## src/rtl/lsu_req_seq.sv

```systemverilog
// Load/store request sequencer: one op in flight, req/gnt/rvalid handshake, lane build and load alignment.
// Optional build macro LSU_MISALIGN_TRAP_EN: misaligned ops raise lsu_err instead of being truncated.
module lsu_req_seq #(
   parameter int ADDR_W  = 14,
   parameter int TIMEOUT = 16
) (
   input  logic              clk,
   input  logic              rst,
   input  logic              ex_valid,
   input  logic              mem_read,
   input  logic              mem_write,
   input  logic [2:0]        func3,
   input  logic [ADDR_W-1:0] mem_addr,
   input  logic [31:0]       store_data,
   input  logic [4:0]        rd_addr,
   output logic              stall,
   output logic              dmem_req,
   output logic              dmem_we,
   output logic [ADDR_W-3:0] dmem_addr,
   output logic [31:0]       dmem_wdata,
   output logic [3:0]        store_op,
   input  logic              dmem_gnt,
   input  logic              dmem_rvalid,
   input  logic [31:0]       dmem_rdata,
   output logic              wb_valid,
   output logic [4:0]        wb_rd,
   output logic [31:0]       wb_data,
   output logic              lsu_err
);

   localparam int TW = (TIMEOUT > 2) ? $clog2(TIMEOUT) : 1;
   localparam logic [TW-1:0] TMAX = TW'(TIMEOUT - 1);

   typedef enum logic [1:0] {IDLE, REQ, WAIT} state_t;

   state_t        state;
   logic [TW-1:0] timer;
   logic [2:0]    op_f3;
   logic [1:0]    op_off;
   logic [4:0]    op_rd;
   logic          start;
   logic          trap;

   // func3[1:0]: 00 byte, 01 half, anything else is a word access.
   function automatic logic [3:0] lanes(input logic [2:0] f, input logic [1:0] off);
      case (f[1:0])
         2'b00:   lanes = 4'b0001 << off;
         2'b01:   lanes = 4'b0011 << {off[1], 1'b0};
         default: lanes = 4'b1111;
      endcase
   endfunction

   function automatic logic [31:0] wdata(input logic [2:0] f, input logic [31:0] sd);
      case (f[1:0])
         2'b00:   wdata = {4{sd[7:0]}};
         2'b01:   wdata = {2{sd[15:0]}};
         default: wdata = sd;
      endcase
   endfunction

   function automatic logic [31:0] extract(input logic [2:0] f, input logic [1:0] off,
                                           input logic [31:0] rd);
      logic [31:0] sb;
      logic [31:0] sh;
      sb = rd >> {off, 3'b000};
      sh = rd >> {off[1], 4'b0000};
      case (f[1:0])
         2'b00:   extract = f[2] ? {24'b0, sb[7:0]}  : {{24{sb[7]}}, sb[7:0]};
         2'b01:   extract = f[2] ? {16'b0, sh[15:0]} : {{16{sh[15]}}, sh[15:0]};
         default: extract = rd;
      endcase
   endfunction

`ifdef LSU_MISALIGN_TRAP_EN
   function automatic logic misaligned(input logic [2:0] f, input logic [1:0] off);
      case (f[1:0])
         2'b00:   misaligned = 1'b0;
         2'b01:   misaligned = off[0];
         default: misaligned = (off != 2'b00);
      endcase
   endfunction

   assign trap = misaligned(func3, mem_addr[1:0]);
`else
   assign trap = 1'b0;
`endif

   assign start = ex_valid & (mem_read | mem_write);
   // Combinational so the execute stage holds from the very cycle the op is presented.
   assign stall = (state != IDLE) | start;

   always_ff @(posedge clk) begin
      if (rst) begin
         state      <= IDLE;
         timer      <= '0;
         op_f3      <= '0;
         op_off     <= '0;
         op_rd      <= '0;
         dmem_req   <= 1'b0;
         dmem_we    <= 1'b0;
         dmem_addr  <= '0;
         dmem_wdata <= '0;
         store_op   <= '0;
         wb_valid   <= 1'b0;
         wb_rd      <= '0;
         wb_data    <= '0;
         lsu_err    <= 1'b0;
      end else begin
         wb_valid <= 1'b0;
         lsu_err  <= 1'b0;
         case (state)
            IDLE: begin
               if (start) begin
                  op_f3  <= func3;
                  op_off <= mem_addr[1:0];
                  op_rd  <= rd_addr;
                  timer  <= '0;
                  if (trap) begin
                     lsu_err <= 1'b1;
                  end else begin
                     state      <= REQ;
                     dmem_req   <= 1'b1;
                     // A simultaneous read+write request is handled as a load.
                     dmem_we    <= mem_write & ~mem_read;
                     dmem_addr  <= mem_addr[ADDR_W-1:2];
                     dmem_wdata <= wdata(func3, store_data);
                     store_op   <= (mem_write & ~mem_read) ? lanes(func3, mem_addr[1:0]) : 4'b0000;
                  end
               end
            end
            REQ: begin
               if (dmem_gnt) begin
                  dmem_req <= 1'b0;
                  store_op <= 4'b0000;
                  timer    <= '0;
                  if (dmem_we) begin
                     dmem_we <= 1'b0;
                     state   <= IDLE;
                  end else begin
                     state <= WAIT;
                  end
               end else if (timer == TMAX) begin
                  dmem_req <= 1'b0;
                  dmem_we  <= 1'b0;
                  store_op <= 4'b0000;
                  lsu_err  <= 1'b1;
                  state    <= IDLE;
               end else begin
                  timer <= timer + 1'b1;
               end
            end
            WAIT: begin
               if (dmem_rvalid) begin
                  wb_valid <= 1'b1;
                  wb_rd    <= op_rd;
                  wb_data  <= extract(op_f3, op_off, dmem_rdata);
                  state    <= IDLE;
               end else if (timer == TMAX) begin
                  lsu_err <= 1'b1;
                  state   <= IDLE;
               end else begin
                  timer <= timer + 1'b1;
               end
            end
            default: state <= IDLE;
         endcase
      end
   end

endmodule

```

## config.mk

```make
export PLATFORM = asap7
export DESIGN_NAME = lsu_req_seq
export DESIGN_NICKNAME = d
export VERILOG_FILES = /design/src/rtl/lsu_req_seq.sv
export SDC_FILE = /design/constraint.sdc
export NUM_CORES = 1
export LEC_CHECK = 0
export BUFFER_PORTS_ARGS = -buffer_cell BUFx2_ASAP7_75t_R
export CORE_AREA = 1.5 1.5 14.4 14.6
export CORNER = BC
export DETAILED_ROUTE_END_ITERATION = 10
export DIE_AREA = 0 0 15.9 16.1
export PLACE_DENSITY = 0.72
export SETUP_SLACK_MARGIN = 40.0
export SYNTH_ARGS = -nofsm -noshare
export SYNTH_HDL_FRONTEND = slang
export SYNTH_SLANG_ARGS = --single-unit
```

## constraint.sdc

```tcl
# times in ps, capacitances in fF
create_clock -name clk -period 250 [get_ports clk]
set_clock_uncertainty 10 [all_clocks]
set_input_delay 12.5 -clock clk [delete_from_list [all_inputs] [get_ports clk]]
set_output_delay 12.5 -clock clk [all_outputs]
set_load 1 [all_outputs]
```

==> results by group, run 1 <==
Outcome
  – Status: complete, no violations

Power
  – Overall power: 0.001421 W
  – P_leak: 65.79 nW
  – Max IR drop VDD: 4204 uV
  – PwrDens: 13490 mW/mm2

Hold path
  – Hold endpoint: timer[0]
  – HP Start: dmem_rvalid
  – Hold depth: 5
  – Hold Crit Class: input pin to flip-flop

Drt
  – DRT Wirelength: 2.078 mm
  – Pre-Repair DR Iteration Count: 4
  – # DRC: 0
  – Drt initial violations: 163
  – Vias/cell: 6.548
  – Remaining antenna violation count: 0
  – Vias: 6908
  – Wire per inst: 1.970 um

Placement
  – Count of buffers from port buffering: 182
  – Dpl hpwl: 1.422 mm
  – Placement Setup Slack: 20.91 ps
  – GPL Wtd Cong: 0.5757

Worst setup path
  – Worst Path Arrival: 247 ps
  – Critical Path End Type: flip-flop
  – Required time worst endpoint: 288 ps
  – R2R depth: 8
  – Flop-to-flop setup slack: 41 ps
  – Reg2Reg Capture Point: wb_data[30]
  – Startpoint types: flip-flop
  – Setup CP Type: flip-flop to flip-flop
  – Crit Path Max Fanout: 19
  – FF-to-FF Start: state[0]

Timing
  – Hold Fails Final Rpt: 0
  – Slew margin rel.: 0.6862
  – Max Clk Rate: 4.796 GHz
  – Crit share post-route: 0.8341
  – Worst slew pin tran: 100.4 ps
  – Fin crit period: 208.5 ps
  – Final Max Tran Viols: 0
  – RSZ-0062 raised after global routing: true
  – Setup-failing EPs final: 0
  – Total Neg Setup Slack: 0 ps
  – Worst Setup Slack, final: 41.49 ps

Synthesis
  – Synth Instances: 572
  – Synth cell count leaders: DFFHQNx1 (105), INVx1 (105), OA211x2 (60)
  – YS warnings: 1
  – Async SR Flop Fraction: 0
  – Syn_area_per_cell: 0.1287 um2
  – Yosys reg bits: 105
  – Sequential-to-total area share from yosys stat: 0.4158
  – Synth area leaders: DFFHQNx1 (42%), OA211x2 (9.5%), AOI221x1 (6.9%)
  – Post-synth top area share: 0.4158
  – Mapped Area: 73.64 um2
  – Yosys cell types: 28
  – Primary FF master, synth: DFFHQNx1
  – Syn Nets: 665
  – Cell type with the largest total area after synthesis: DFFHQNx1

GRT
  – GR Overflow Total: 0
  – Global-route wire length before repair: 3.150 mm
  – M3 usage: 0.1847
  – Vias in the first global route: 6481
  – GRT busiest layer: M2
  – M4 usage: 0.02805
  – Largest net degree at the start of global routing: 45
  – Tot GR Track Use: 0.09440
  – GR Util M2: 0.2013

Clock tree
  – Clock Latency Late Sink: 49 ps
  – Clk slew on worst S/H paths: 21 ps
  – Root Driver: BUFx4
  – CTS max path bufs: 2
  – TritonCTS buffer count: 9
  – CTS tree: built
  – # clock sinks: 105
  – H-tree depth: 3

Die
  – Placeable Area: 166.6 um2
  – FP Rows: 48
  – Die footprint: 256.0 um2
  – Die H: 16.10 um
  – Initial Util: 0.4421
  – IO Pins: 183
  – Die extent in x: 15.90 um

Job
  – Max Cap Viol: 0

Layout
  – Share of layout cells above drive strength 1: 0.5881
  – Final #Nets: 1048
  – Synthesis-to-finish area growth: 43.08%
  – # diodes: 0
[state kept, by name, summed over array words and instances, names as in the netlist]
name	cells
store_op	4
op_off	2
dmem_wdata	32
wb_data	32
dmem_req	1
timer	4
wb_rd	5
lsu_err	1
op_rd	5
dmem_we	1
wb_valid	1
op_f3	3
state	2
dmem_addr	12
[critical path, stage by stage (launching register included)]
cell	delay, ps
DFFHQNx2	53
INVx3	8
OR3x2	27
BUFx4f	24
AO21x1	22
OAI21x1	9
BUFx6f	18
AOI221x1	12
BUFx2	19
[routing by layer]
metal | share of wire | up-vias | wire length [um]
M7 | 0 | - | 0
M3 | 0.47 | 510 | 982
M6 | 0 | 0 | 0
M2 | 0.35 | 3565 | 717
M4 | 0.11 | 135 | 227
M5 | 0.073 | 0 | 151
M1 | - | 2698 | -
[report_power, final]
part | internal (W) | leakage (nW) | switching [W]
combinational | 0.000217 | 47.6 | 0.000176
sequential | 0.000683 | 17.2 | 0.0000258
clock | 0.000122 | 0.989 | 0.000197
total | 0.00102 | 65.8 | 0.000399
[per-stage QoR]
stage          std cells    util  hold WS, ps  area, um2
2_1_floorplan        572       -        8.156      73.64
3_3_place_gp         824  0.5284        23.25      88.02
3_5_place_dp         824  0.5284        23.44      88.02
4_1_cts             1012  0.6134       -13.59      102.2
5_1_grt             1055  0.6326      0.06669      105.4
6_report            1055  0.6326       0.6114      105.4
[layout by cell type (no fill, tap or decap), drive strengths merged, types with 2 or more instances in the layout]
cell | Yosys | layout
AOI221 | 25 | 25
NAND2 | 58 | 58
OA211 | 60 | 60
AND3 | 9 | 9
AO221 | 15 | 15
OR3 | 4 | 4
DFFHQN | 105 | 105
OAI22 | 2 | 2
AOI21 | 4 | 4
AOI22 | 9 | 9
INV | 107 | 107
OR2 | 15 | 15
OR4 | 2 | 2
BUF | 42 | 429
OAI21 | 8 | 8
AO21 | 47 | 47
AND2 | 30 | 30
NOR2 | 5 | 5
OA21 | 21 | 21
[repair_timing]
item | CTS | global route
endpoints found under the setup margin | 19 | 11
endpoints found under the hold margin | 98 | 37
hold buffers | 169 | 43
setup buffers | 4 | 0
pin swaps | 1 | 0
gates resized for setup | 2 | 3
[how the worst max path moves through the flow]
stage / from / endpoint / cells after the start
6_report: state[0] / wb_data[30] / 8
5_1_grt: state[1] / dmem_wdata[31] / 6
4_1_cts: state[0] / wb_data[30] / 8
3_5_place_dp: state[1] / wb_data[28] / 5
3_3_place_gp: state[1] / wb_data[29] / 5
2_1_floorplan: op_f3[1] / wb_data[22] / 6
[logic make-up (layout without fill, tap and decap cells)]
logic type / Yosys count / in the layout / share of synthesized area
AOI/OAI and AO/OA: 192 / 192 / 0.3221
buffers and inverters: 149 / 536 / 0.1089
DFF: 105 / 105 / 0.4158
and+or+nand+nor: 125 / 125 / 0.1511
xor gates and xnor gates: 1 / 1 / 0.002178
[final cells by class]
class	count	area [um2]
fillers	781	61.19
multi-input cells	318	35.15
repair buffers	414	30.63
well taps	96	2.799
flip-flops and latches	105	30.65
inverters	107	4.739
clock buffers	15	1.400
Power figures use the tool's default switching activity.
==> inputs of run 2 (changes only) <==
==> constraint.sdc (replaced) <==
# times in ps, capacitances in fF
create_clock -name clk -period 200 [get_ports clk]
set_clock_uncertainty 10 [all_clocks]
set_input_delay 10 -clock clk [delete_from_list [all_inputs] [get_ports clk]]
set_output_delay 10 -clock clk [all_outputs]
set_load 1 [all_outputs]
==> run 2 against run 1 <==
  * Setup slack got worse by 30 ps
  * Die area did not move
  * Total power rose by 36%
  * First-iteration DRC count increased by 21%
  * Combinational power increased by 37%
  * Global-route usage up 0.38 points
  * Sequential power up 25%
  * Clock power up 58%
  * Worst hold slack better by 1.0 ps
  * Critical path type unchanged
  * Highest routed layer unchanged
==> results by group, run 2 (synthesized netlist as in run 1, its figures left out) <==
Outcome
  – Status: complete, no violations

Timing
  – Total Neg Setup Slack: 0 ps
  – Final Max Tran Viols: 0
  – RSZ-0062 raised after global routing: true
  – Fin crit period: 188.1 ps
  – Hold Fails Final Rpt: 0
  – Crit share post-route: 0.9404
  – Setup-failing EPs final: 0
  – Slew margin rel.: 0.6995
  – Max Clk Rate: 5.317 GHz
  – Worst slew pin tran: 96.15 ps

Layout
  – Share of layout cells above drive strength 1: 0.6104
  – # diodes: 0
  – Multi-input gate area: 35.50 um2
  – Fillers: 763
  – Reg area: 30.65 um2
  – Most common cell after layout, fill and taps aside: BUFx2
  – Largest regs: dmem_wdata: 32 flops, wb_data: 32 flops, dmem_addr: 12 flops
  – Util after Layout: 0.6624
  – Final #Nets: 1085
  – Most frequent cells in the layout: BUFx2 (397), INVx1 (103), DFFHQNx1 (103), OA211x2 (60), NAND2x1 (58)
  – Synthesis-to-finish area growth: 49.81%

Clock tree
  – # clock sinks: 105
  – Clk slew on worst S/H paths: 25 ps
  – Root Driver: BUFx4
  – Clock Latency Late Sink: 50 ps
  – H-tree depth: 3
  – CTS max path bufs: 2
  – CTS tree: built
  – TritonCTS buffer count: 9

GRT
  – Tot GR Track Use: 0.09821
  – Largest net degree at the start of global routing: 55
  – Vias in the first global route: 6671
  – GR Overflow Total: 0
  – Global-route wire length before repair: 3.276 mm

Worst setup path
  – Worst Path Arrival: 222 ps
  – CP max stage delay: 49 ps
  – Slowest CP cell: DFFHQNx1
  – Startpoint types: flip-flop
  – Setup CP Type: flip-flop to flip-flop
  – Crit Path Max Fanout: 13
  – CP cell instances: INVx3 -> OR3x2 -> AO21x1 -> OAI21x1 -> BUFx4f -> AOI221x1
  – CP delay by family, top: compound AO/OA/AOI/OAI gates
  – Critical Path End Type: flip-flop
  – Required time worst endpoint: 234 ps
  – CP Buf/Inv Count: 2

Drt
  – Pre-Repair DR Iteration Count: 5
  – # DRC: 0
  – Remaining antenna violation count: 0
  – DRT Wirelength: 2.245 mm
  – Wire per inst: 2.056 um
  – Drt initial violations: 198
  – Vias: 7239
  – Vias/cell: 6.629

Die
  – Die footprint: 256.0 um2
  – Die H: 16.10 um
  – Die extent in x: 15.90 um
  – FP Rows: 48
  – Initial Util: 0.4421
  – Placeable Area: 166.6 um2
  – IO Pins: 183

Job
  – Max Cap Viol: 0

Power
  – P_leak: 70.51 nW
  – Max IR drop VDD: 5484 uV
  – PwrDens: 17480 mW/mm2

Placement
  – Dpl hpwl: 1.440 mm
  – GPL Wtd Cong: 0.5789
  – Count of buffers from port buffering: 182

Hold path
  – Hold Crit Class: input pin to flip-flop
## run 2: cell type report
cell class / count / share of cell area
clock buffers: 15 / 0.01784
well taps: 96 / 0.02537
repair buffers: 451 / 0.3131
flip-flops and latches: 105 / 0.2778
inverters: 107 / 0.04414
multi-input cells: 318 / 0.3218
## run 2: layer usage
layer	vias to the layer above	track usage	routed length [um]
M2	3765	0.2115	757
M1	2772	-	-
M3	584	0.1959	1099
M7	-	0	0
M4	118	0.02837	267
M6	0	0	0
M5	0	0.04307	121
## run 2: worst min-delay path: cells and delay by family
kind,cells,cell delay (ps)
compound gates,2,31
buf+inv,3,35
## run 2: final timing paths
kind | start | end | slack, ps | cells past startpoint
worst max register to register | state[0] | wb_data[30] | 12 | 6
worst min-delay path | store_data[10] | dmem_wdata[26] | 2 | 5
worst max-delay path | state[0] | wb_data[30] | 12 | 6
worst min register to register | store_op[3] | store_op[3] | 26 | 1
## run 2: timing repair
action,CTS,global route
hold buffers,176,40
pin swaps,16,3
endpoints found under the hold margin,99,32
setup buffers,19,6
setup endpoints to repair,102,105
resized for setup,38,7
cloned,3,1
## run 2: where the power goes
part / total (W) / switching (W) / internal [W]
logic: 0.000540 / 0.000237 / 0.000304
registers: 0.000885 / 0.0000307 / 0.000854
clock network: 0.000503 / 0.000259 / 0.000245
## run 2: through the flow
stage	hold WS, ps	cell area [um2]	total power, W	cells	setup slack [ps]
3_5_place_dp	20.70	88.94	0.001313	832	12.89
5_1_grt	0.1815	110.3	0.001973	1092	8.834
2_1_floorplan	5.656	74.58	0.001198	572	8.131
4_1_cts	-21.32	106.7	0.001899	1045	13.65
6_report	1.647	110.3	0.001929	1092	11.92
3_3_place_gp	20.53	88.94	0.001310	832	15.14
